==> src/rtl/uart_pkg.sv <==
// ============================================================================
//  Module   : uart_pkg
//  Brief    : Shared UART FSM state encoding and baud divisor helper.
//  Revision : 1.0
// ============================================================================
`default_nettype none

package uart_pkg;

  typedef enum logic [2:0] {
    ST_IDLE   = 3'd0,
    ST_START  = 3'd1,
    ST_DATA   = 3'd2,
    ST_PARITY = 3'd3,
    ST_STOP   = 3'd4
  } uart_state_t;

  // Rounded to the nearest integer divisor.
  function automatic int unsigned calc_baud_div(input int unsigned clk_freq,
                                                input int unsigned baud);
    return (clk_freq + baud / 2) / baud;
  endfunction

endpackage

`default_nettype wire

==> src/rtl/uart_tx_fifo.sv <==
// ============================================================================
//  Module   : uart_tx_fifo
//  Brief    : Synchronous DEPTH x 8 first-word-fall-through byte FIFO.
//  Revision : 1.0
// ============================================================================
`default_nettype none

module uart_tx_fifo
  import uart_pkg::*;
#(
  parameter int DEPTH = 4,
  parameter int AW    = $clog2(DEPTH)
) (
  input  logic          clk,
  input  logic          rst_n,
  input  logic          wr,
  input  logic [7:0]    wdata,
  input  logic          rd,
  output logic [7:0]    rdata,
  output logic [AW:0]   count
);

  localparam logic [AW:0] c_full = (AW + 1)'(DEPTH);

  logic [7:0]    r_mem [DEPTH];
  logic [AW-1:0] r_wptr;
  logic [AW-1:0] r_rptr;
  logic [AW:0]   r_count;
  logic          w_wr_en;
  logic          w_rd_en;

  assign w_wr_en = wr && (r_count != c_full);
  assign w_rd_en = rd && (r_count != '0);

  always_ff @(posedge clk or negedge rst_n) begin
    if (!rst_n) begin
      r_wptr  <= '0;
      r_rptr  <= '0;
      r_count <= '0;
    end else begin
      if (w_wr_en) r_wptr <= r_wptr + 1'b1;
      if (w_rd_en) r_rptr <= r_rptr + 1'b1;
      case ({w_wr_en, w_rd_en})
        2'b10:   r_count <= r_count + 1'b1;
        2'b01:   r_count <= r_count - 1'b1;
        default: r_count <= r_count;
      endcase
    end
  end

  always_ff @(posedge clk) begin
    if (w_wr_en) r_mem[r_wptr] <= wdata;
  end

  // Head entry is always visible so the consumer can pop and load together.
  assign rdata = r_mem[r_rptr];
  assign count = r_count;

endmodule

`default_nettype wire

==> src/rtl/uart_tx_buf.sv <==
// ============================================================================
//  Module   : uart_tx_buf
//  Brief    : Buffered UART transmitter, 8N1 (8E1 when UART_TX_PARITY_EN is
//             defined), LSB first, with sticky overflow flag.
//  Revision : 1.0
// ============================================================================
`default_nettype none

module uart_tx_buf
  import uart_pkg::*;
#(
  parameter int unsigned CLK_FREQ = 50_000_000,
  parameter int unsigned BAUD     = 115200,
  parameter int          DEPTH    = 4
) (
  input  logic       clk,
  input  logic       rst_n,
  input  logic [7:0] din,
  input  logic       din_vld,
  output logic       rdy,
  output logic       tx,
  output logic       busy,
  output logic       ovf
);

  localparam int unsigned c_baud_div = calc_baud_div(CLK_FREQ, BAUD);
  localparam int          c_bw       = (c_baud_div > 1) ? $clog2(c_baud_div) : 1;
  localparam logic [c_bw-1:0] c_baud_last = c_bw'(c_baud_div - 1);
  localparam int          c_aw       = $clog2(DEPTH);
  localparam logic [c_aw:0] c_full    = (c_aw + 1)'(DEPTH);
  localparam logic [c_aw:0] c_rdy_max = (c_aw + 1)'(DEPTH - 2);

  uart_state_t     r_state;
  uart_state_t     w_state_nxt;
  logic [c_bw-1:0] r_baud_cnt;
  logic [2:0]      r_bit_cnt;
  logic [7:0]      r_shreg;
  logic [7:0]      w_shreg_nxt;
  logic            r_tx;
  logic            w_tx_nxt;
  logic            r_ovf;
  logic            w_bit_end;
  logic            w_load;
  logic            w_shift;
  logic            w_fifo_wr;
  logic            w_fifo_rd;
  logic [7:0]      w_fifo_rdata;
  logic [c_aw:0]   w_count;
  logic            w_empty;

  uart_tx_fifo #(
    .DEPTH (DEPTH),
    .AW    (c_aw)
  ) u_fifo (
    .clk   (clk),
    .rst_n (rst_n),
    .wr    (w_fifo_wr),
    .wdata (din),
    .rd    (w_fifo_rd),
    .rdata (w_fifo_rdata),
    .count (w_count)
  );

  assign w_empty   = (w_count == '0);
  assign w_fifo_wr = din_vld && (w_count != c_full);
  assign w_bit_end = (r_baud_cnt == c_baud_last);

`ifdef UART_TX_PARITY_EN
  logic r_parity;

  always_ff @(posedge clk or negedge rst_n) begin
    if (!rst_n)      r_parity <= 1'b0;
    else if (w_load) r_parity <= ^w_fifo_rdata;
  end
`endif

  always_comb begin
    w_state_nxt = r_state;
    w_fifo_rd   = 1'b0;
    w_load      = 1'b0;
    w_shift     = 1'b0;
    case (r_state)
      ST_IDLE: begin
        if (!w_empty) begin
          w_fifo_rd   = 1'b1;
          w_load      = 1'b1;
          w_state_nxt = ST_START;
        end
      end
      ST_START: begin
        if (w_bit_end) w_state_nxt = ST_DATA;
      end
      ST_DATA: begin
        if (w_bit_end) begin
          w_shift = 1'b1;
          if (r_bit_cnt == 3'd7) begin
`ifdef UART_TX_PARITY_EN
            w_state_nxt = ST_PARITY;
`else
            w_state_nxt = ST_STOP;
`endif
          end
        end
      end
`ifdef UART_TX_PARITY_EN
      ST_PARITY: begin
        if (w_bit_end) w_state_nxt = ST_STOP;
      end
`endif
      ST_STOP: begin
        // Chain straight into the next start bit so frames are gapless.
        if (w_bit_end) begin
          if (!w_empty) begin
            w_fifo_rd   = 1'b1;
            w_load      = 1'b1;
            w_state_nxt = ST_START;
          end else begin
            w_state_nxt = ST_IDLE;
          end
        end
      end
      default: w_state_nxt = ST_IDLE;
    endcase

    w_shreg_nxt = r_shreg;
    if (w_load)       w_shreg_nxt = w_fifo_rdata;
    else if (w_shift) w_shreg_nxt = {1'b0, r_shreg[7:1]};

    // Line level is derived from the state being entered, then registered.
    case (w_state_nxt)
      ST_START:  w_tx_nxt = 1'b0;
      ST_DATA:   w_tx_nxt = w_shreg_nxt[0];
`ifdef UART_TX_PARITY_EN
      ST_PARITY: w_tx_nxt = r_parity;
`endif
      default:   w_tx_nxt = 1'b1;
    endcase
  end

  always_ff @(posedge clk or negedge rst_n) begin
    if (!rst_n) begin
      r_state    <= ST_IDLE;
      r_baud_cnt <= '0;
      r_bit_cnt  <= '0;
      r_shreg    <= '0;
      r_tx       <= 1'b1;
      r_ovf      <= 1'b0;
    end else begin
      r_state <= w_state_nxt;
      r_shreg <= w_shreg_nxt;
      r_tx    <= w_tx_nxt;
      if ((r_state == ST_IDLE) || w_bit_end) r_baud_cnt <= '0;
      else                                   r_baud_cnt <= r_baud_cnt + 1'b1;
      if (w_load)       r_bit_cnt <= '0;
      else if (w_shift) r_bit_cnt <= r_bit_cnt + 1'b1;
      if (din_vld && (w_count == c_full)) r_ovf <= 1'b1;
    end
  end

  assign rdy  = (w_count <= c_rdy_max);
  assign tx   = r_tx;
  assign busy = (r_state != ST_IDLE) || !w_empty;
  assign ovf  = r_ovf;

endmodule

`default_nettype wire
==> config.mk <==
export PLATFORM = ihp-sg13g2
export DESIGN_NAME = uart_tx_buf
export DESIGN_NICKNAME = d
export VERILOG_FILES = /design/src/rtl/uart_pkg.sv /design/src/rtl/uart_tx_fifo.sv /design/src/rtl/uart_tx_buf.sv
export SDC_FILE = /design/constraint.sdc
export NUM_CORES = 1
export LEC_CHECK = 0
export BUFFER_PORTS_ARGS = -buffer_cell sg13g2_buf_2
export CAP_MARGIN = 20
export CORE_MARGIN = 20
export CORE_UTILIZATION = 45
export DETAILED_ROUTE_END_ITERATION = 10
export PLACE_DENSITY = 0.75
export SLEW_MARGIN = 20
export SYNTH_ARGS = -nofsm -noshare
export SYNTH_HDL_FRONTEND = slang
export SYNTH_HIERARCHICAL = 1
export SYNTH_SLANG_ARGS = --single-unit
export TNS_END_PERCENT = 20
==> constraint.sdc <==
create_clock -name clk -period 1.7 [get_ports clk]
set_input_delay 0.255 -clock clk [delete_from_list [all_inputs] [get_ports clk]]
set_output_delay 0.255 -clock clk [all_outputs]
set_load 0.02 [all_outputs]
==> Word-level counts from Yosys, hierarchy flattened <==
Memories as Yosys holds them, arrays and structs flattened.
Cells that the tools add are included.
{ "word_totals": {"reg_bits": 32, "ramBits": 32, "output_inout_bits": 4, "word_cells": 63, "mem_count": 1} }
{ "memory_table": {"columns": ["memory", "depth", "word_bits", "read_ports", "rd_clocked_by_memory_dff", "write_ports", "line_no", "rtl"], "rows": [
  ["u_fifo.r_mem", 4, 8, 1, 0, 1, "uart_tx_fifo.sv:25", "logic [7:0] r_mem [DEPTH];"]
]} }
{ "classes": {"add_sub_neg": 6, "n_lt_le_gt_ge": 1, "n_eq_ne": 11, "muxes": 21, "n_reduce_logical": 13} }
{ "ops": {"columns": ["cell", "count"], "rows": [
  ["3-bit 2-to-1 mux", 7],
  ["8-bit 2-to-1 mux", 2],
  ["3-bit case mux with 4 select lines", 1],
  ["9-bit by 1-bit adder with 9-bit output (second input constant)", 1],
  ["3-bit equality test (second input constant)", 3],
  ["9-bit equality test (second input constant)", 1],
  ["9-bit 2-to-1 mux", 1],
  ["1-bit 2-to-1 mux", 7],
  ["3-bit by 1-bit adder with 3-bit output (second input constant)", 2],
  ["3-bit by 1-bit equality test with 1-bit output (second input constant)", 2],
  ["3-bit by 2-bit equality test with 1-bit output (second input constant)", 2],
  ["3-bit logical NOT", 2],
  ["3-bit case mux with 2 select lines", 1],
  ["3-bit nonzero test", 2],
  ["2-bit by 1-bit adder with 2-bit output (second input constant)", 2],
  ["1-bit logical AND", 4],
  ["1-bit case mux with 2 select lines", 2],
  ["2-bit nonzero test", 2],
  ["3-bit by 2-bit <= comparator with 1-bit output (second input constant)", 1],
  ["3-bit inequality test (second input constant)", 1],
  ["3-bit by 1-bit subtractor with 3-bit output (second input constant)", 1],
  ["2-bit by 1-bit equality test with 1-bit output (second input constant)", 1],
  ["2-bit equality test (second input constant)", 1],
  ["1-bit logical OR", 2],
  ["1-bit logical NOT", 1]
]} }

==> Depth between registers and ports, before layout <==
Gate-level depths: netlist of the first run.
{ "logic_depth": {"depth_word": 7, "depth_mapped": 10, "ltp_nobuf": 7} }

==> By module <==
Netlist of the first run, hierarchy kept.
{ "modules_own_cells": {"columns": ["mod", "n_inst", "cells_per_inst", "area_each_um2"], "rows": [
  ["uart_tx_fifo", 1, 126, 3298.6],
  ["uart_tx_buf", 1, 128, 2202.5]
]} }

==> Least setup slack after synthesis of the first run <==
Ideal clock, no wire load.
{ "synth_path": {"path_kind": "register -> register", "startpoint": "register r_baud_cnt[0]", "endpoint": "register u_fifo.r_count[0], in the netlist u_fifo/count[0]", "arrival_time_ns": 1.531, "path_slack_ns": 0.053, "stages_incl_launch_ff": 11, "n_path_buf": 3, "synth_period_minus_slack_ns": 1.647, "cell_sequence": "dfrbpq_1 -> and4_1 -> nand4_1 -> buf_4 -> a221oi_1 -> buf_8 -> buf_1 -> mux2_1 -> nor2_1 -> nor3_1 -> a21o_1"} }
{ "synth_between": {"elab_chain_cells": 6} }
{ "synth_lines": {"columns": ["element", "line_no", "rtl"], "rows": [
  ["start: declaration", "uart_tx_buf.sv:35", "logic [c_bw-1:0] r_baud_cnt;"],
  ["start signal: assignment", "uart_tx_buf.sv:153", "else r_baud_cnt <= r_baud_cnt + 1'b1;"],
  ["9-bit equality test (*)", "uart_tx_buf.sv:66", "assign w_bit_end = (r_baud_cnt == c_baud_last);"],
  ["1-bit 2-to-1 mux (*)", "uart_tx_buf.sv:112", "if (w_bit_end) begin"],
  ["1-bit case mux with 2 select lines (*)", "uart_tx_buf.sv:82", "case (r_state)"],
  ["net w_fifo_rd", "uart_tx_buf.sv:46", "logic w_fifo_rd;"],
  ["1-bit logical AND (*)", "uart_tx_fifo.sv:33", "assign w_rd_en = rd && (r_count != '0);"],
  ["2-bit by 1-bit equality test with 1-bit output / 2-bit equality test (equally long branches)", "uart_tx_fifo.sv:43", "case ({w_wr_en, w_rd_en})"],
  ["3-bit case mux with 2 select lines / 2-bit nonzero test (equally long branches)", null, null],
  ["end signal: assignment", "uart_tx_fifo.sv:44", "2'b10: r_count <= r_count + 1'b1;"],
  ["end signal: assignment", "uart_tx_fifo.sv:45", "2'b01: r_count <= r_count - 1'b1;"],
  ["end signal: assignment", "uart_tx_fifo.sv:46", "default: r_count <= r_count;"],
  ["end: declaration", "uart_tx_fifo.sv:28", "logic [AW:0] r_count;"]
]} }
Mark *: on every way through the listed nets, which the timed path passes. The rest lies on a longest branch.
A chain may end at the register's enable or synchronous reset.

==> Worst setup path in the final report of the first run <==
{ "layout_path": {"startpoint": "register r_baud_cnt[0]", "endpoint": "register r_shreg[5]"} }
{ "layout_between": {"elab_chain_cells": 4} }
{ "layout_lines": {"columns": ["element", "line_no", "rtl"], "rows": [
  ["9-bit equality test (*)", "uart_tx_buf.sv:66", null],
  ["1-bit 2-to-1 mux, on equally long branches", "uart_tx_buf.sv:112, uart_tx_buf.sv:94", null],
  ["1-bit case mux with 2 select lines / 1-bit 2-to-1 mux (equally long branches)", "uart_tx_buf.sv:82", null],
  ["8-bit 2-to-1 mux / 2-bit nonzero test (equally long branches)", null, null],
  ["end signal: assignment", "uart_tx_buf.sv:150", "r_shreg <= w_shreg_nxt;"],
  ["end: declaration", "uart_tx_buf.sv:37", "logic [7:0] r_shreg;"]
]} }
Mark *: on every way between the ends. The rest lies on a longest branch, timed or not.

==> results of run 1 <==
[layout make-up]
type / instances / area [µm²]
repair buffers: 33 / 266.7
flip-flops and latches: 64 / 3135
inverters: 18 / 97.98
tie cells: 32 / 232.2
multi-input cells: 158 / 2076
fillers: 636 / 5485
clock buffers: 17 / 391.9
[worst paths after layout]
check                         startpoint    endpoint  slack [ns]  cells past startpoint
min in group asynchronous          rst_n  r_state[1]        0.15                      1
hold reg to reg                      ovf         ovf        0.28                      1
setup reg to reg           r_baud_cnt[0]  r_shreg[5]        0.17                      7
hold / removal                   din_vld         ovf        0.11                      3
max in group asynchronous          rst_n  r_shreg[0]        1.26                      2
setup / recovery           r_baud_cnt[0]  r_shreg[5]        0.17                      7
[kinds of logic (layout without fill, tap and decap cells)]
| family | count (synthesis) | after routing | share of synthesized area [%] |
|---|---|---|---|
| flops | 64 | 64 | 56.99 |
| mux | 43 | 43 | 17.09 |
| other cells | 1 | 32 | 0.1319 |
| simple gates | 72 | 72 | 11.51 |
| xor+xnor | 15 | 15 | 3.958 |
| compound gates | 28 | 28 | 5.174 |
| buf+inv | 31 | 68 | 5.145 |
[synth_stat cells, types with 4 or more instances]
library cell,number
sg13g2_dfrbpq_1,64
sg13g2_mux2_1,35
sg13g2_nor2_1,22
sg13g2_inv_1,18
sg13g2_nand2_1,13
sg13g2_o21ai_1,11
sg13g2_xnor2_1,10
sg13g2_mux4_1,8
sg13g2_a21oi_1,7
sg13g2_a22oi_1,6
sg13g2_nand2b_1,6
sg13g2_nand3_1,5
sg13g2_nor3_1,5
sg13g2_xor2_1,5
sg13g2_buf_1,4
sg13g2_buf_8,4
sg13g2_nor2b_1,4
[power by group through the flow]
stage	clock, µW	sequential, µW	combinational [µW]
2_1_floorplan	0	3040	914
3_3_place_gp	0	3100	1020
3_5_place_dp	0	3120	1050
4_1_cts	1130	3100	1060
5_1_grt	1190	3150	1150
6_report	1120	3090	1050
[stage by stage]
step / worst slack [ns] / area [µm²] / power [µW] / hold slack, ns
final: 0.1748 / 6200 / 5256 / 0.1050
after global routing: 0.06638 / 6200 / 5488 / 0.09855
after CTS: 0.1847 / 6200 / 5293 / 0.09348
after detailed placement: 0.1843 / 5808 / 4172 / 0.2742
after global placement: 0.2195 / 5808 / 4126 / 0.2723
after floorplan: 0.05285 / 5726 / 3951 / 0.2703
[worst reg2reg max path, stage delays in order, from the launching register on]
cell and delay [ns]:
sg13g2_dfrbpq_1 0.24, sg13g2_and4_1 0.19, sg13g2_nand4_1 0.16, sg13g2_buf_1 0.18
sg13g2_nor2b_1 0.25, sg13g2_buf_1 0.20, sg13g2_a22oi_1 0.12, sg13g2_o21ai_1 0.05
[state kept, by name, summed over array words and instances, names as in the netlist, 2 cells and up]
register       cells
r_bit_cnt          3
u_fifo/r_rptr      2
u_fifo/count       3
r_baud_cnt         9
r_shreg            8
r_state            3
u_fifo/r_mem      32
u_fifo/r_wptr      2
[per-layer routing]
metal   GRT usage, %  wire (µm)  part of all wire, %  vias to the layer above
Metal2         12.79       4202                   53                      890
Metal5             0          0                    0                        -
Metal3         8.393       3482                   44                       49
Metal1             -          -                    -                     1039
Metal4       0.04127        175                  2.2                        0
==> impl_results.html, run 1 <==
<table>
<tr><th>Metric</th><th>Value</th></tr>
<tr><th colspan="2">Yosys</th></tr>
<tr><td>Register bit total from synthesis</td><td>64</td></tr>
<tr><td>Post-synth design cell area</td><td>0.005501 mm²</td></tr>
<tr><td>Yosys top cell area share</td><td>56.99%</td></tr>
<tr><td>Count of distinct cell types in the synthesized netlist</td><td>31</td></tr>
<tr><td>Syn Inst Count</td><td>254</td></tr>
<tr><td>Prevailing post-synth register cell</td><td>sg13g2_dfrbpq_1</td></tr>
<tr><td>Top cells by area in the synthesized netlist</td><td>sg13g2_dfrbpq_1 (57%), sg13g2_mux2_1 (12%), sg13g2_mux4_1 (5.5%)</td></tr>
<tr><td>Share of the yosys chip area belonging to registers</td><td>56.99%</td></tr>
<tr><td>Post-synthesis cell type with the largest combined area</td><td>sg13g2_dfrbpq_1</td></tr>
<tr><td>Avg Synthesized Cell Area</td><td>around 22 µm²</td></tr>
<tr><td>Number of warnings reported in the yosys synthesis log</td><td>4</td></tr>
<tr><th colspan="2">Outcome</th></tr>
<tr><td>Result of the run</td><td>complete, but fails checks</td></tr>
<tr><td>Failing checks</td><td>max-fanout violations</td></tr>
<tr><th colspan="2">Timing</th></tr>
<tr><td>Clock tree skew after final layout</td><td>0.003392 ns</td></tr>
<tr><td>Pins over their fanout limit</td><td>1</td></tr>
<tr><td>Fmax achieved</td><td>about 660 MHz</td></tr>
<tr><td>Number of failing hold endpoints at the final stage</td><td>0</td></tr>
<tr><td>Worst relative slew slack</td><td>a little under three quarters</td></tr>
<tr><td>Final worst-path cycle share</td><td>89.72%</td></tr>
<tr><td>Min Clock Period, post-route</td><td>between 1.5 and 2 ns</td></tr>
<tr><td>RSZ-0062 raised after global routing</td><td>no</td></tr>
<tr><td>Total setup violations reported at the end of the flow</td><td>0</td></tr>
<tr><td>Total Neg Setup Slack</td><td>0 ns</td></tr>
<tr><td>Slew Limit Fails</td><td>0</td></tr>
<tr><td>Slew at the pin closest to its max-slew limit</td><td>0.7082 ns</td></tr>
<tr><th colspan="2">Setup path</th></tr>
<tr><td>Crit path max-delay family</td><td>simple AND/OR/NAND/NOR gates</td></tr>
<tr><td>Crit path largest cell delay</td><td>about 0.25 ns</td></tr>
<tr><td>Critical setup path kind</td><td>register to register</td></tr>
<tr><td>Data arrival, critical path</td><td>1.73 ns</td></tr>
<tr><td>Required time at the endpoint of the critical path</td><td>roughly 1.9 ns</td></tr>
<tr><td>Number of buffers and inverters on the critical path</td><td>2</td></tr>
<tr><td>Slowest cell on crit path</td><td>sg13g2_nor2b_1</td></tr>
<tr><td>Cell repeated most along the worst path</td><td>sg13g2_buf_1</td></tr>
<tr><td>Maximum fanout count along the critical path</td><td>8</td></tr>
<tr><td>Category of the worst setup path launch point</td><td>register</td></tr>
<tr><td>Kind of end point of the critical path</td><td>register</td></tr>
<tr><td>Cell-by-cell listing of the critical path</td><td>and4_1 &gt; nand4_1 &gt; buf_1 &gt; nor2b_1 &gt; buf_1 &gt; a22oi_1 &gt; o21ai_1</td></tr>
<tr><th colspan="2">Clock tree</th></tr>
<tr><td>TritonCTS buffer count</td><td>17</td></tr>
<tr><td>Number of clock sinks</td><td>64</td></tr>
<tr><td>Maximum count of clock buffers along a single path</td><td>2</td></tr>
<tr><td>Clock slew at reported path FFs</td><td>about 0.030 ns</td></tr>
<tr><td>Quantity of gates resized following cts</td><td>0</td></tr>
<tr><td>Latest clock arrival within the worst-skew pair</td><td>0.33 ns</td></tr>
<tr><td>Clock root cell</td><td>sg13g2_buf_4</td></tr>
<tr><td>CTS Hold Buffers Added</td><td>0</td></tr>
<tr><td>Number of post-CTS setup repair buffers</td><td>0</td></tr>
<tr><td>H-tree depth</td><td>4</td></tr>
<tr><td>CTS tree</td><td>built</td></tr>
<tr><th colspan="2">Power</th></tr>
<tr><td>Largest vdd supply drop</td><td>6.193 mV</td></tr>
<tr><td>Net Sw Frac</td><td>20.10%</td></tr>
<tr><td>Clock network fraction of design power</td><td>21.2%</td></tr>
<tr><td>Fraction of power consumed by sequential logic</td><td>58.9%</td></tr>
<tr><td>PwrDens</td><td>847.8 mW/mm²</td></tr>
<tr><td>Internal portion of total power</td><td>4199 µW</td></tr>
<tr><td>Net Sw Power</td><td>1057 µW</td></tr>
<tr><td>Portion of total power attributed to combinational logic</td><td>19.9%</td></tr>
<tr><td>Leakage dissipation</td><td>0.3772 µW</td></tr>
<tr><th colspan="2">Floorplanning</th></tr>
<tr><td>Vertical extent of the die</td><td>150.6 µm</td></tr>
<tr><td>Boundary pin count</td><td>15</td></tr>
<tr><td>Starting density of the core</td><td>47.08%</td></tr>
<tr><td>Std-Cell Rows</td><td>28</td></tr>
<tr><td>Total Die Area</td><td>0.02267 mm²</td></tr>
<tr><td>Number of well-tap cells placed</td><td>0</td></tr>
<tr><td>Horizontal extent of the die</td><td>approximately 150 µm</td></tr>
<tr><td>Total core area</td><td>0.01168 mm²</td></tr>
<tr><th colspan="2">Global route</th></tr>
<tr><td>Largest net degree at the start of global routing</td><td>17</td></tr>
<tr><td>Via count of the first global-routing pass</td><td>2104</td></tr>
<tr><td>Global router's overall resource usage</td><td>~5.2%</td></tr>
<tr><td>First-pass GRT wire length</td><td>about 13000 µm</td></tr>
<tr><td>Antenna violations before repair</td><td>0</td></tr>
<tr><td>Overall overflow remaining after global route</td><td>0</td></tr>
<tr><th colspan="2">Cells and area</th></tr>
<tr><td>Most common cell after layout, fill and taps aside</td><td>sg13g2_dfrbpq_1</td></tr>
<tr><td>Layout net count</td><td>335</td></tr>
<tr><td>Growth of design area from synthesis to finish</td><td>12.70%</td></tr>
<tr><td>Non-Filler Instances</td><td>around 320</td></tr>
<tr><td>Leading cell types in the layout, fill and taps excluded</td><td>sg13g2_dfrbpq_1 (64), sg13g2_mux2_1 (35), sg13g2_tiehi (32), sg13g2_nor2_1 (22)</td></tr>
<tr><td>Fraction of layout instances using a drive strength above 1</td><td>10.87%</td></tr>
<tr><td>Antenna Cells</td><td>0</td></tr>
<tr><td>Post-layout utilization of the core</td><td>a little over half</td></tr>
<tr><th colspan="2">Placed design</th></tr>
<tr><td>Final Wtd Congestion</td><td>0.4704</td></tr>
<tr><td>Count of buffers from port buffering</td><td>14</td></tr>
<tr><td>Detailed placer's ending HPWL</td><td>5599 µm</td></tr>
<tr><td># placed instances</td><td>between 300 and 400</td></tr>
<tr><th colspan="2">Drt</th></tr>
<tr><td>Detailed-route DRC error count</td><td>0</td></tr>
<tr><td>Via total after detailed routing</td><td>just under 2000</td></tr>
<tr><td>First-pass iteration count of the detailed router</td><td>4</td></tr>
<tr><td>DR vias/cell</td><td>6.143</td></tr>
<tr><td>Final WL</td><td>around 8000 µm</td></tr>
<tr><td>Wire per inst</td><td>24.41 µm</td></tr>
<tr><td>Drt initial violations</td><td>140</td></tr>
<tr><td>Antenna Nets Post-Route</td><td>0</td></tr>
<tr><th colspan="2">Job</th></tr>
<tr><td>Maximum capacitance violations</td><td>0</td></tr>
<tr><th colspan="2">Hold path</th></tr>
<tr><td>Type of the tightest min-delay check</td><td>input port to register</td></tr>
</table>
Note: power is estimated with default switching activity, not from simulation.
==> inputs of run 2 (changes only) <==
==> constraint.sdc (replaced) <==
create_clock -name clk -period 1.7 [get_ports clk]
set_input_delay 0.255 -clock clk [delete_from_list [all_inputs] [get_ports clk]]
set_output_delay 0.255 -clock clk [all_outputs]
set_load 0.1 [all_outputs]
==> run 2 against run 1 <==
Against the previous run:
- the flow still finishes with violations (max-fanout violations)
- final cell count is 0.31% lower
- clock skew rose by 0.0030 ns
- flip-flop and latch count stayed put
- wire length decreased by 1.7%
- clock power about the same
- setup slack worse by 0.0086 ns
- first-iteration DRC count is 26% lower
- clock-buffer cell count unchanged
==> impl_results.html, run 2 (synthesis gave the netlist of run 1 again) <==
<table>
<tr><th>Metric</th><th>Value</th></tr>
<tr><th colspan="2">Setup path</th></tr>
<tr><td>Cell-by-cell listing of the critical path</td><td>and4_1 &gt; nand4_1 &gt; buf_1 &gt; nor2b_1 &gt; mux2_1 &gt; mux2_1</td></tr>
<tr><td>Crit path max-delay family</td><td>simple AND/OR/NAND/NOR gates</td></tr>
<tr><td>Cell repeated most along the worst path</td><td>sg13g2_mux2_1</td></tr>
<tr><td>Number of buffers and inverters on the critical path</td><td>1 (-1)</td></tr>
<tr><td>Reg2reg setup slack</td><td>0.17 ns (about the same)</td></tr>
<tr><td>Required time at the endpoint of the critical path</td><td>1.91 ns (about the same)</td></tr>
<tr><td>Crit path largest cell delay</td><td>0.26 ns (about the same)</td></tr>
<tr><td>R2r worst-path depth</td><td>6 (-1)</td></tr>
<tr><td>Origin of the critical flop-to-flop path</td><td>r_baud_cnt[0]</td></tr>
<tr><td>Worst flop-to-flop path endpoint</td><td>r_shreg[0]</td></tr>
<tr><td>Maximum fanout count along the critical path</td><td>8 (unchanged)</td></tr>
<tr><td>Kind of end point of the critical path</td><td>register</td></tr>
<tr><td>Data arrival, critical path</td><td>1.74 ns (about the same)</td></tr>
<tr><td>Slowest cell on crit path</td><td>sg13g2_nor2b_1</td></tr>
<tr><td>Critical setup path kind</td><td>register to register</td></tr>
<tr><td>Category of the worst setup path launch point</td><td>register</td></tr>
<tr><th colspan="2">Clock tree</th></tr>
<tr><td>CTS Hold Buffers Added</td><td>0 (unchanged)</td></tr>
<tr><td>Maximum count of clock buffers along a single path</td><td>2 (unchanged)</td></tr>
<tr><td>CTS tree</td><td>built</td></tr>
<tr><td>Number of post-CTS setup repair buffers</td><td>0 (unchanged)</td></tr>
<tr><td>H-tree depth</td><td>4 (unchanged)</td></tr>
<tr><td>Quantity of gates resized following cts</td><td>0 (unchanged)</td></tr>
<tr><td>Clock slew at reported path FFs</td><td>0.03 ns (about the same)</td></tr>
<tr><td>Latest clock arrival within the worst-skew pair</td><td>0.33 ns (about the same)</td></tr>
<tr><td>Clock root cell</td><td>sg13g2_buf_4</td></tr>
<tr><td>TritonCTS buffer count</td><td>17 (unchanged)</td></tr>
<tr><td>Number of clock sinks</td><td>64 (unchanged)</td></tr>
<tr><th colspan="2">Hold path</th></tr>
<tr><td>WHS Endpoint</td><td>ovf</td></tr>
<tr><td>Worst hold stages</td><td>3 (unchanged)</td></tr>
<tr><td>Hold path startpoint</td><td>din_vld</td></tr>
<tr><td>Type of the tightest min-delay check</td><td>input port to register</td></tr>
<tr><th colspan="2">Floorplanning</th></tr>
<tr><td>Vertical extent of the die</td><td>150.6 µm (unchanged)</td></tr>
<tr><td>Horizontal extent of the die</td><td>150.6 µm (unchanged)</td></tr>
<tr><td>Total core area</td><td>0.01168 mm² (unchanged)</td></tr>
<tr><td>Boundary pin count</td><td>15 (unchanged)</td></tr>
<tr><td>Total Die Area</td><td>0.02267 mm² (unchanged)</td></tr>
<tr><td>Starting density of the core</td><td>47.08% (unchanged)</td></tr>
<tr><td>Std-Cell Rows</td><td>28 (unchanged)</td></tr>
<tr><td>Number of well-tap cells placed</td><td>0 (unchanged)</td></tr>
<tr><th colspan="2">Drt</th></tr>
<tr><td>Length of routed Metal4 wiring</td><td>198 µm (+13%)</td></tr>
<tr><td>Via total after detailed routing</td><td>1911 (-3.4%)</td></tr>
<tr><td>Top Layer Used</td><td>Metal4</td></tr>
<tr><td>Detailed-route DRC error count</td><td>0 (unchanged)</td></tr>
<tr><td>Wire per inst</td><td>24.08 µm (-1.3%)</td></tr>
<tr><td>DR vias/cell</td><td>5.953 (-3.1%)</td></tr>
<tr><td>First-pass iteration count of the detailed router</td><td>4 (unchanged)</td></tr>
<tr><td>Drt initial violations</td><td>104 (-26%)</td></tr>
<tr><td>Sum of routed wire segments on Metal2</td><td>4092 µm (-2.6%)</td></tr>
<tr><td>Antenna Nets Post-Route</td><td>0 (unchanged)</td></tr>
<tr><td>Final WL</td><td>7730 µm (-1.7%)</td></tr>
<tr><td>Metal3 wirelength from detailed routing</td><td>3439 µm (-1.2%)</td></tr>
<tr><th colspan="2">Cells and area</th></tr>
<tr><td>Layout net count</td><td>334 (-0.30%)</td></tr>
<tr><td>Leading cell types in the layout, fill and taps excluded</td><td>sg13g2_dfrbpq_1 (64), sg13g2_mux2_1 (35), sg13g2_tiehi (32), sg13g2_nor2_1 (22), sg13g2_inv_1 (18)</td></tr>
<tr><td>Layout filler cell count</td><td>627 (-1.4%)</td></tr>
<tr><td>Top register by number of flip-flops</td><td>u_fifo/r_mem</td></tr>
<tr><td>Fraction of layout instances using a drive strength above 1</td><td>10.90% (+0.034 points)</td></tr>
<tr><td>Growth of design area from synthesis to finish</td><td>12.57%</td></tr>
<tr><td>Most common cell after layout, fill and taps aside</td><td>sg13g2_dfrbpq_1</td></tr>
<tr><td>Largest registers ranked by flip-flop count</td><td>u_fifo/r_mem: 32 flops, r_baud_cnt: 9 flops, r_shreg: 8 flops</td></tr>
<tr><td>Max reg flops</td><td>32 (unchanged)</td></tr>
<tr><td>Antenna Cells</td><td>0 (unchanged)</td></tr>
<tr><th colspan="2">Timing</th></tr>
<tr><td>Final worst-path cycle share</td><td>90.22% (+0.50 points)</td></tr>
<tr><td>Worst hold slack</td><td>0.1171 ns (+0.01202 ns)</td></tr>
<tr><td>Total setup violations reported at the end of the flow</td><td>0 (unchanged)</td></tr>
<tr><td>RSZ-0062 raised after global routing</td><td>no</td></tr>
<tr><td>Slew Limit Fails</td><td>0 (unchanged)</td></tr>
<tr><td>Clock tree skew after final layout</td><td>0.006441 ns (+0.003049 ns)</td></tr>
<tr><td>Min Clock Period, post-route</td><td>1.534 ns (+0.008559 ns)</td></tr>
<tr><td>Total Neg Setup Slack</td><td>0 ns (unchanged)</td></tr>
<tr><td>Slew at the pin closest to its max-slew limit</td><td>0.6748 ns (-0.03336 ns)</td></tr>
<tr><td>Number of failing hold endpoints at the final stage</td><td>0 (unchanged)</td></tr>
<tr><td>Fmax achieved</td><td>652.0 MHz (-0.56%)</td></tr>
<tr><td>Worst relative slew slack</td><td>73.09% (+1.3 points)</td></tr>
<tr><td>Pins over their fanout limit</td><td>1 (unchanged)</td></tr>
<tr><th colspan="2">Power</th></tr>
<tr><td>Largest vdd supply drop</td><td>6.763 mV (+9.2%)</td></tr>
<tr><td>Leakage dissipation</td><td>0.3799 µW (+0.70%)</td></tr>
<tr><td>PwrDens</td><td>857.9 mW/mm² (+1.2%)</td></tr>
<tr><th colspan="2">Placed design</th></tr>
<tr><td>Detailed placer's ending HPWL</td><td>5605 µm (+0.10%)</td></tr>
<tr><td>Final Wtd Congestion</td><td>0.4707 (about the same)</td></tr>
<tr><td>Count of buffers from port buffering</td><td>14 (unchanged)</td></tr>
<tr><th colspan="2">Global route</th></tr>
<tr><td>Global router's overall resource usage</td><td>5.011% (-0.17 points)</td></tr>
<tr><td>First-pass GRT wire length</td><td>12420 µm (-2.8%)</td></tr>
<tr><td>Via count of the first global-routing pass</td><td>2016 (-4.2%)</td></tr>
<tr><td>Antenna violations before repair</td><td>0 (unchanged)</td></tr>
<tr><td>Largest net degree at the start of global routing</td><td>17 (unchanged)</td></tr>
<tr><td>Overall overflow remaining after global route</td><td>0 (unchanged)</td></tr>
<tr><th colspan="2">Job</th></tr>
<tr><td>Maximum capacitance violations</td><td>0 (unchanged)</td></tr>
<tr><th colspan="2">Outcome</th></tr>
<tr><td>Failing checks</td><td>max-fanout violations</td></tr>
<tr><td>Result of the run</td><td>complete, but fails checks</td></tr>
</table>
run 2: per-stage QoR:
stage	std cells	util [%]	worst slack, ns	instance area [µm²]	power, µW
5_1_grt	321	53.00	0.04878	6193	5540
3_5_place_dp	304	49.64	0.1954	5801	4240
4_1_cts	321	53.00	0.1731	6193	5360
6_report	321	53.00	0.1662	6193	5313
2_1_floorplan	285	-	0.05285	5726	4025
3_3_place_gp	304	49.64	0.2051	5801	4197
run 2: worst reg2reg max path: stages (launching register included):
cell             delay (ns)
sg13g2_dfrbpq_1        0.24
sg13g2_and4_1          0.20
sg13g2_nand4_1         0.16
sg13g2_buf_1           0.18
sg13g2_nor2b_1         0.26
sg13g2_mux2_1          0.25
sg13g2_mux2_1          0.12
run 2: layer usage:
layer / global-route usage, % / vias to the layer above
Metal5: 0 / -
Metal3: 8.203 / 33
Metal2: 12.30 / 832
Metal4: 0 / 0
Metal1: - / 1046
run 2: power breakdown:
part / total [µW] / internal, µW / switching (µW)
Combinational: 1120 / 639 / 477
Clock: 1100 / 707 / 396
Sequential: 3090 / 2850 / 244
Total: 5310 / 4200 / 1120
run 2: worst max-delay path by stage:
| stage | from | endpoint | slack, ns | cells after the start |
|---|---|---|---|---|
| floorplan | r_baud_cnt[0] | u_fifo/count[0] | 0.05 | 10 |
| global placement | r_baud_cnt[0] | r_shreg[0] | 0.21 | 6 |
| detailed placement | r_baud_cnt[0] | r_shreg[0] | 0.20 | 6 |
| CTS | r_baud_cnt[0] | r_shreg[0] | 0.17 | 6 |
| global route | r_baud_cnt[0] | u_fifo/count[2] | 0.05 | 7 |
| finish | r_baud_cnt[0] | r_shreg[0] | 0.17 | 6 |
run 2: layout make-up:
type / instances / area, µm² / area share (%)
Tie cell: 32 / 232.2 / 3.750
Sequential cell: 64 / 3135 / 50.63
Timing Repair Buffer: 32 / 259.5 / 4.190
Inverter: 18 / 97.98 / 1.582
Clock buffer: 17 / 391.9 / 6.329
Multi-Input combinational cell: 158 / 2076 / 33.52
==> inputs of run 3 (changes only) <==
==> constraint.sdc (replaced) <==
create_clock -name clk -period 1.3 [get_ports clk]
set_input_delay 0.195 -clock clk [delete_from_list [all_inputs] [get_ports clk]]
set_output_delay 0.195 -clock clk [all_outputs]
set_load 0.1 [all_outputs]
==> run 3 against run 2 <==
Against the previous run:
- the run ends with max-fanout violations, negative setup slack unresolved
- global-route usage is 0.19 points higher
- wire length rose by 5.2%
- register-to-register slack lost 0.20 ns
- critical endpoint is now u_fifo/count[0]
- clock power increased by 46%
- clock-buffer cell count grew 14
- first-iteration DRC count grew 13%
- clock skew is 0.0039 ns higher
- via count grew 6.0%
- final area grew 6.1%
- die area unchanged
- final cell count grew 11%
- critical path depth up 2
==> impl_results.html, run 3 (synthesis gave the netlist of run 1 again) <==
<table>
<tr><th>Metric</th><th>Value</th></tr>
<tr><th colspan="2">Outcome</th></tr>
<tr><td>Result of the run</td><td>complete, but fails checks</td></tr>
<tr><td>Failing checks</td><td>max-fanout violations, negative setup slack</td></tr>
<tr><th colspan="2">Cells and area</th></tr>
<tr><td>Top register by number of flip-flops</td><td>u_fifo/r_mem</td></tr>
<tr><td>Fraction of layout instances using a drive strength above 1</td><td>16.01% (+5.1 points)</td></tr>
<tr><td>Largest registers ranked by flip-flop count</td><td>u_fifo/r_mem: 32 flops, r_baud_cnt: 9 flops, r_shreg: 8 flops</td></tr>
<tr><td>Most common cell after layout, fill and taps aside</td><td>sg13g2_dfrbpq_1</td></tr>
<tr><td>Layout filler cell count</td><td>620 (-1.1%)</td></tr>
<tr><td>Layout net count</td><td>355 (+6.3%)</td></tr>
<tr><td>Growth of design area from synthesis to finish</td><td>19.39%</td></tr>
<tr><td>Antenna Cells</td><td>0 (unchanged)</td></tr>
<tr><td>Max reg flops</td><td>32 (unchanged)</td></tr>
<tr><td>Combined area of the multi-input logic cells</td><td>0.002107 mm² (+1.5%)</td></tr>
<tr><td>Leading cell types in the layout, fill and taps excluded</td><td>sg13g2_dfrbpq_1 (62), sg13g2_buf_1 (40), sg13g2_mux2_1 (35), sg13g2_tiehi (32), sg13g2_buf_2 (20)</td></tr>
<tr><td>Sequential standard cell area</td><td>0.003139 mm² (+0.12%)</td></tr>
<tr><th colspan="2">Power</th></tr>
<tr><td>PwrDens</td><td>1101 mW/mm² (+28%)</td></tr>
<tr><td>Largest vdd supply drop</td><td>11.46 mV (+69%)</td></tr>
<tr><td>Leakage dissipation</td><td>0.3589 µW (-5.5%)</td></tr>
<tr><th colspan="2">Floorplanning</th></tr>
<tr><td>Boundary pin count</td><td>15 (unchanged)</td></tr>
<tr><td>Total Die Area</td><td>0.02267 mm² (unchanged)</td></tr>
<tr><td>Number of well-tap cells placed</td><td>0 (unchanged)</td></tr>
<tr><td>Vertical extent of the die</td><td>150.6 µm (unchanged)</td></tr>
<tr><td>Std-Cell Rows</td><td>28 (unchanged)</td></tr>
<tr><td>Starting density of the core</td><td>47.08% (unchanged)</td></tr>
<tr><td>Total core area</td><td>0.01168 mm² (unchanged)</td></tr>
<tr><td>Horizontal extent of the die</td><td>150.6 µm (unchanged)</td></tr>
<tr><th colspan="2">Clock tree</th></tr>
<tr><td>Latest clock arrival within the worst-skew pair</td><td>0.34 ns (about the same)</td></tr>
<tr><td>TritonCTS buffer count</td><td>17 (unchanged)</td></tr>
<tr><td>H-tree depth</td><td>4 (unchanged)</td></tr>
<tr><td>Clock root cell</td><td>sg13g2_buf_4</td></tr>
<tr><td>Clock slew at reported path FFs</td><td>0.03 ns (about the same)</td></tr>
<tr><td>Maximum count of clock buffers along a single path</td><td>2 (unchanged)</td></tr>
<tr><td>CTS tree</td><td>built</td></tr>
<tr><td>CTS Hold Buffers Added</td><td>0 (unchanged)</td></tr>
<tr><td>Number of clock sinks</td><td>64 (unchanged)</td></tr>
<tr><th colspan="2">Timing</th></tr>
<tr><td>Worst relative slew slack</td><td>89.58% (+16 points)</td></tr>
<tr><td>Clock tree skew after final layout</td><td>0.01033 ns (+0.003888 ns)</td></tr>
<tr><td>Fmax achieved</td><td>751.3 MHz (+15%)</td></tr>
<tr><td>Post-route setup slack</td><td>-0.03096 ns (-0.1972 ns)</td></tr>
<tr><td>RSZ-0062 raised after global routing</td><td>yes</td></tr>
<tr><td>Total Neg Setup Slack</td><td>-0.05857 ns (-0.05857 ns)</td></tr>
<tr><td>Min Clock Period, post-route</td><td>1.331 ns (-0.2028 ns)</td></tr>
<tr><td>Pins over their fanout limit</td><td>1 (unchanged)</td></tr>
<tr><td>Slew Limit Fails</td><td>0 (unchanged)</td></tr>
<tr><td>Number of failing hold endpoints at the final stage</td><td>0 (unchanged)</td></tr>
<tr><td>Final worst-path cycle share</td><td>102.4% (+12 points)</td></tr>
<tr><td>Slew at the pin closest to its max-slew limit</td><td>0.2613 ns (-0.4135 ns)</td></tr>
<tr><td>Worst hold slack</td><td>0.04292 ns (-0.07414 ns)</td></tr>
<tr><td>Total setup violations reported at the end of the flow</td><td>4 (+4)</td></tr>
<tr><th colspan="2">Global route</th></tr>
<tr><td>Antenna violations before repair</td><td>0 (unchanged)</td></tr>
<tr><td>Largest net degree at the start of global routing</td><td>17 (unchanged)</td></tr>
<tr><td>Via count of the first global-routing pass</td><td>2092 (+3.8%)</td></tr>
<tr><td>Overall overflow remaining after global route</td><td>0 (unchanged)</td></tr>
<tr><td>First-pass GRT wire length</td><td>12740 µm (+2.6%)</td></tr>
<tr><td>Global Route Metal2 Usage</td><td>12.96% (+0.66 points)</td></tr>
<tr><td>Metal4 global-route usage</td><td>0% (unchanged)</td></tr>
<tr><td>Global router's overall resource usage</td><td>5.204% (+0.19 points)</td></tr>
<tr><td>Metal3 Use GR</td><td>8.377% (+0.17 points)</td></tr>
<tr><td>Busiest metal layer after global routing</td><td>Metal2</td></tr>
<tr><th colspan="2">Drt</th></tr>
<tr><td>Via total after detailed routing</td><td>2025 (+6.0%)</td></tr>
<tr><td>First-pass iteration count of the detailed router</td><td>4 (unchanged)</td></tr>
<tr><td>Detailed-route DRC error count</td><td>0 (unchanged)</td></tr>
<tr><td>Wire per inst</td><td>22.84 µm (-5.1%)</td></tr>
<tr><td>Drt initial violations</td><td>117 (+13%)</td></tr>
<tr><td>Antenna Nets Post-Route</td><td>0 (unchanged)</td></tr>
<tr><td>Final WL</td><td>8132 µm (+5.2%)</td></tr>
<tr><td>DR vias/cell</td><td>5.688 (-4.5%)</td></tr>
<tr><th colspan="2">Hold path</th></tr>
<tr><td>Type of the tightest min-delay check</td><td>input port to register</td></tr>
<tr><th colspan="2">Setup path</th></tr>
<tr><td>Reg2reg setup slack</td><td>-0.03 ns (-0.20 ns)</td></tr>
<tr><td>Required time at the endpoint of the critical path</td><td>1.52 ns (-0.39 ns)</td></tr>
<tr><td>Maximum fanout count along the critical path</td><td>6 (-2)</td></tr>
<tr><td>Category of the worst setup path launch point</td><td>register</td></tr>
<tr><td>Timing startpoint of the critical path</td><td>r_baud_cnt[7]</td></tr>
<tr><td>Worst flop-to-flop path endpoint</td><td>u_fifo/count[0]</td></tr>
<tr><td>Data arrival, critical path</td><td>1.55 ns (-0.19 ns)</td></tr>
<tr><td>R2r worst-path depth</td><td>8 (+2)</td></tr>
<tr><td>Critical setup path kind</td><td>register to register</td></tr>
<tr><td>Kind of end point of the critical path</td><td>register</td></tr>
<tr><td>Critical path capture point</td><td>u_fifo/count[0]</td></tr>
<tr><td>Origin of the critical flop-to-flop path</td><td>r_baud_cnt[7]</td></tr>
<tr><th colspan="2">Placed design</th></tr>
<tr><td>Count of buffers from port buffering</td><td>14 (unchanged)</td></tr>
<tr><td>Worst-case setup slack after placement</td><td>-0.07186 ns (-0.2672 ns)</td></tr>
<tr><td>Detailed placer's ending HPWL</td><td>5724 µm (+2.1%)</td></tr>
<tr><td>Final Wtd Congestion</td><td>0.4893 (+4.0%)</td></tr>
<tr><th colspan="2">Job</th></tr>
<tr><td>Maximum capacitance violations</td><td>0 (unchanged)</td></tr>
</table>
run 3: changes by cell type in the layout (fill, tap and decap cells not counted), moves of 2 or more:
cell,previous run,this run
sg13g2_dfrbpq_2,0,2
sg13g2_nor2_2,2,5
sg13g2_nor2_1,22,19
sg13g2_buf_2,15,20
sg13g2_buf_4,1,5
sg13g2_buf_8,16,19
sg13g2_buf_1,17,40
sg13g2_nor2b_1,4,2
sg13g2_dfrbpq_1,64,62
sg13g2_nor2b_2,0,2
run 3: final cells by class:
class	count	area share [%]
clock buffer	31	7.514
inverter	18	1.492
multi-input combinational	158	32.07
sequential	64	47.79
tie	32	3.536
timing repair buffer	53	7.597
run 3: power breakdown:
| part | internal (µW) | switching (µW) | total (µW) |
|---|---|---|---|
| combinational | 902 | 704 | 1610 |
| clock | 1050 | 560 | 1610 |
| sequential | 3730 | 293 | 4020 |
run 3: worst min path at each step:
stage                  start       endpoint  slack [ns]  cells past startpoint
6_report             din_vld            ovf        0.04                      3
5_1_grt              din_vld            ovf        0.03                      3
4_1_cts              din_vld            ovf        0.03                      3
3_5_place_dp             ovf            ovf        0.28                      1
3_3_place_gp             ovf            ovf        0.27                      1
2_1_floorplan  r_baud_cnt[0]  r_baud_cnt[0]        0.27                      1
run 3: repair_timing:
item / 4_1_cts / 5_1_grt
setup buffers: 3 / 7
pin swaps: 4 / 3
resized for setup: 7 / 13
endpoints found under the setup margin: 5 / 13
run 3: critical path, stage by stage (launching register included):
cell             delay, ns
sg13g2_dfrbpq_2       0.19
sg13g2_and4_1         0.17
sg13g2_nand4_1        0.14
sg13g2_a221oi_1       0.17
sg13g2_buf_2          0.16
sg13g2_nand3_1        0.11
sg13g2_o21ai_1        0.09
sg13g2_nor3_2         0.07
sg13g2_a21o_1         0.12
run 3: per-stage QoR:
| stage | area (µm²) | total power [µW] | instances | utilization (%) |
|---|---|---|---|---|
| finish | 6568 | 7234 | 356 | 56.21 |
| global placement | 5928 | 5552 | 316 | 50.73 |
| global route | 6568 | 7547 | 356 | 56.21 |
| floorplan | 5768 | 5267 | 285 | - |
| detailed placement | 5928 | 5626 | 316 | 50.73 |
| CTS | 6479 | 7273 | 350 | 55.45 |
run 3: metal layers:
layer | part of all wire [%] | wire length, µm | vias up
Metal3 | 43 | 3512 | 52
Metal4 | 2.3 | 191 | 2
Metal1 | - | - | 1102
Metal2 | 54 | 4426 | 869
Metal5 | 0.012 | 1 | -
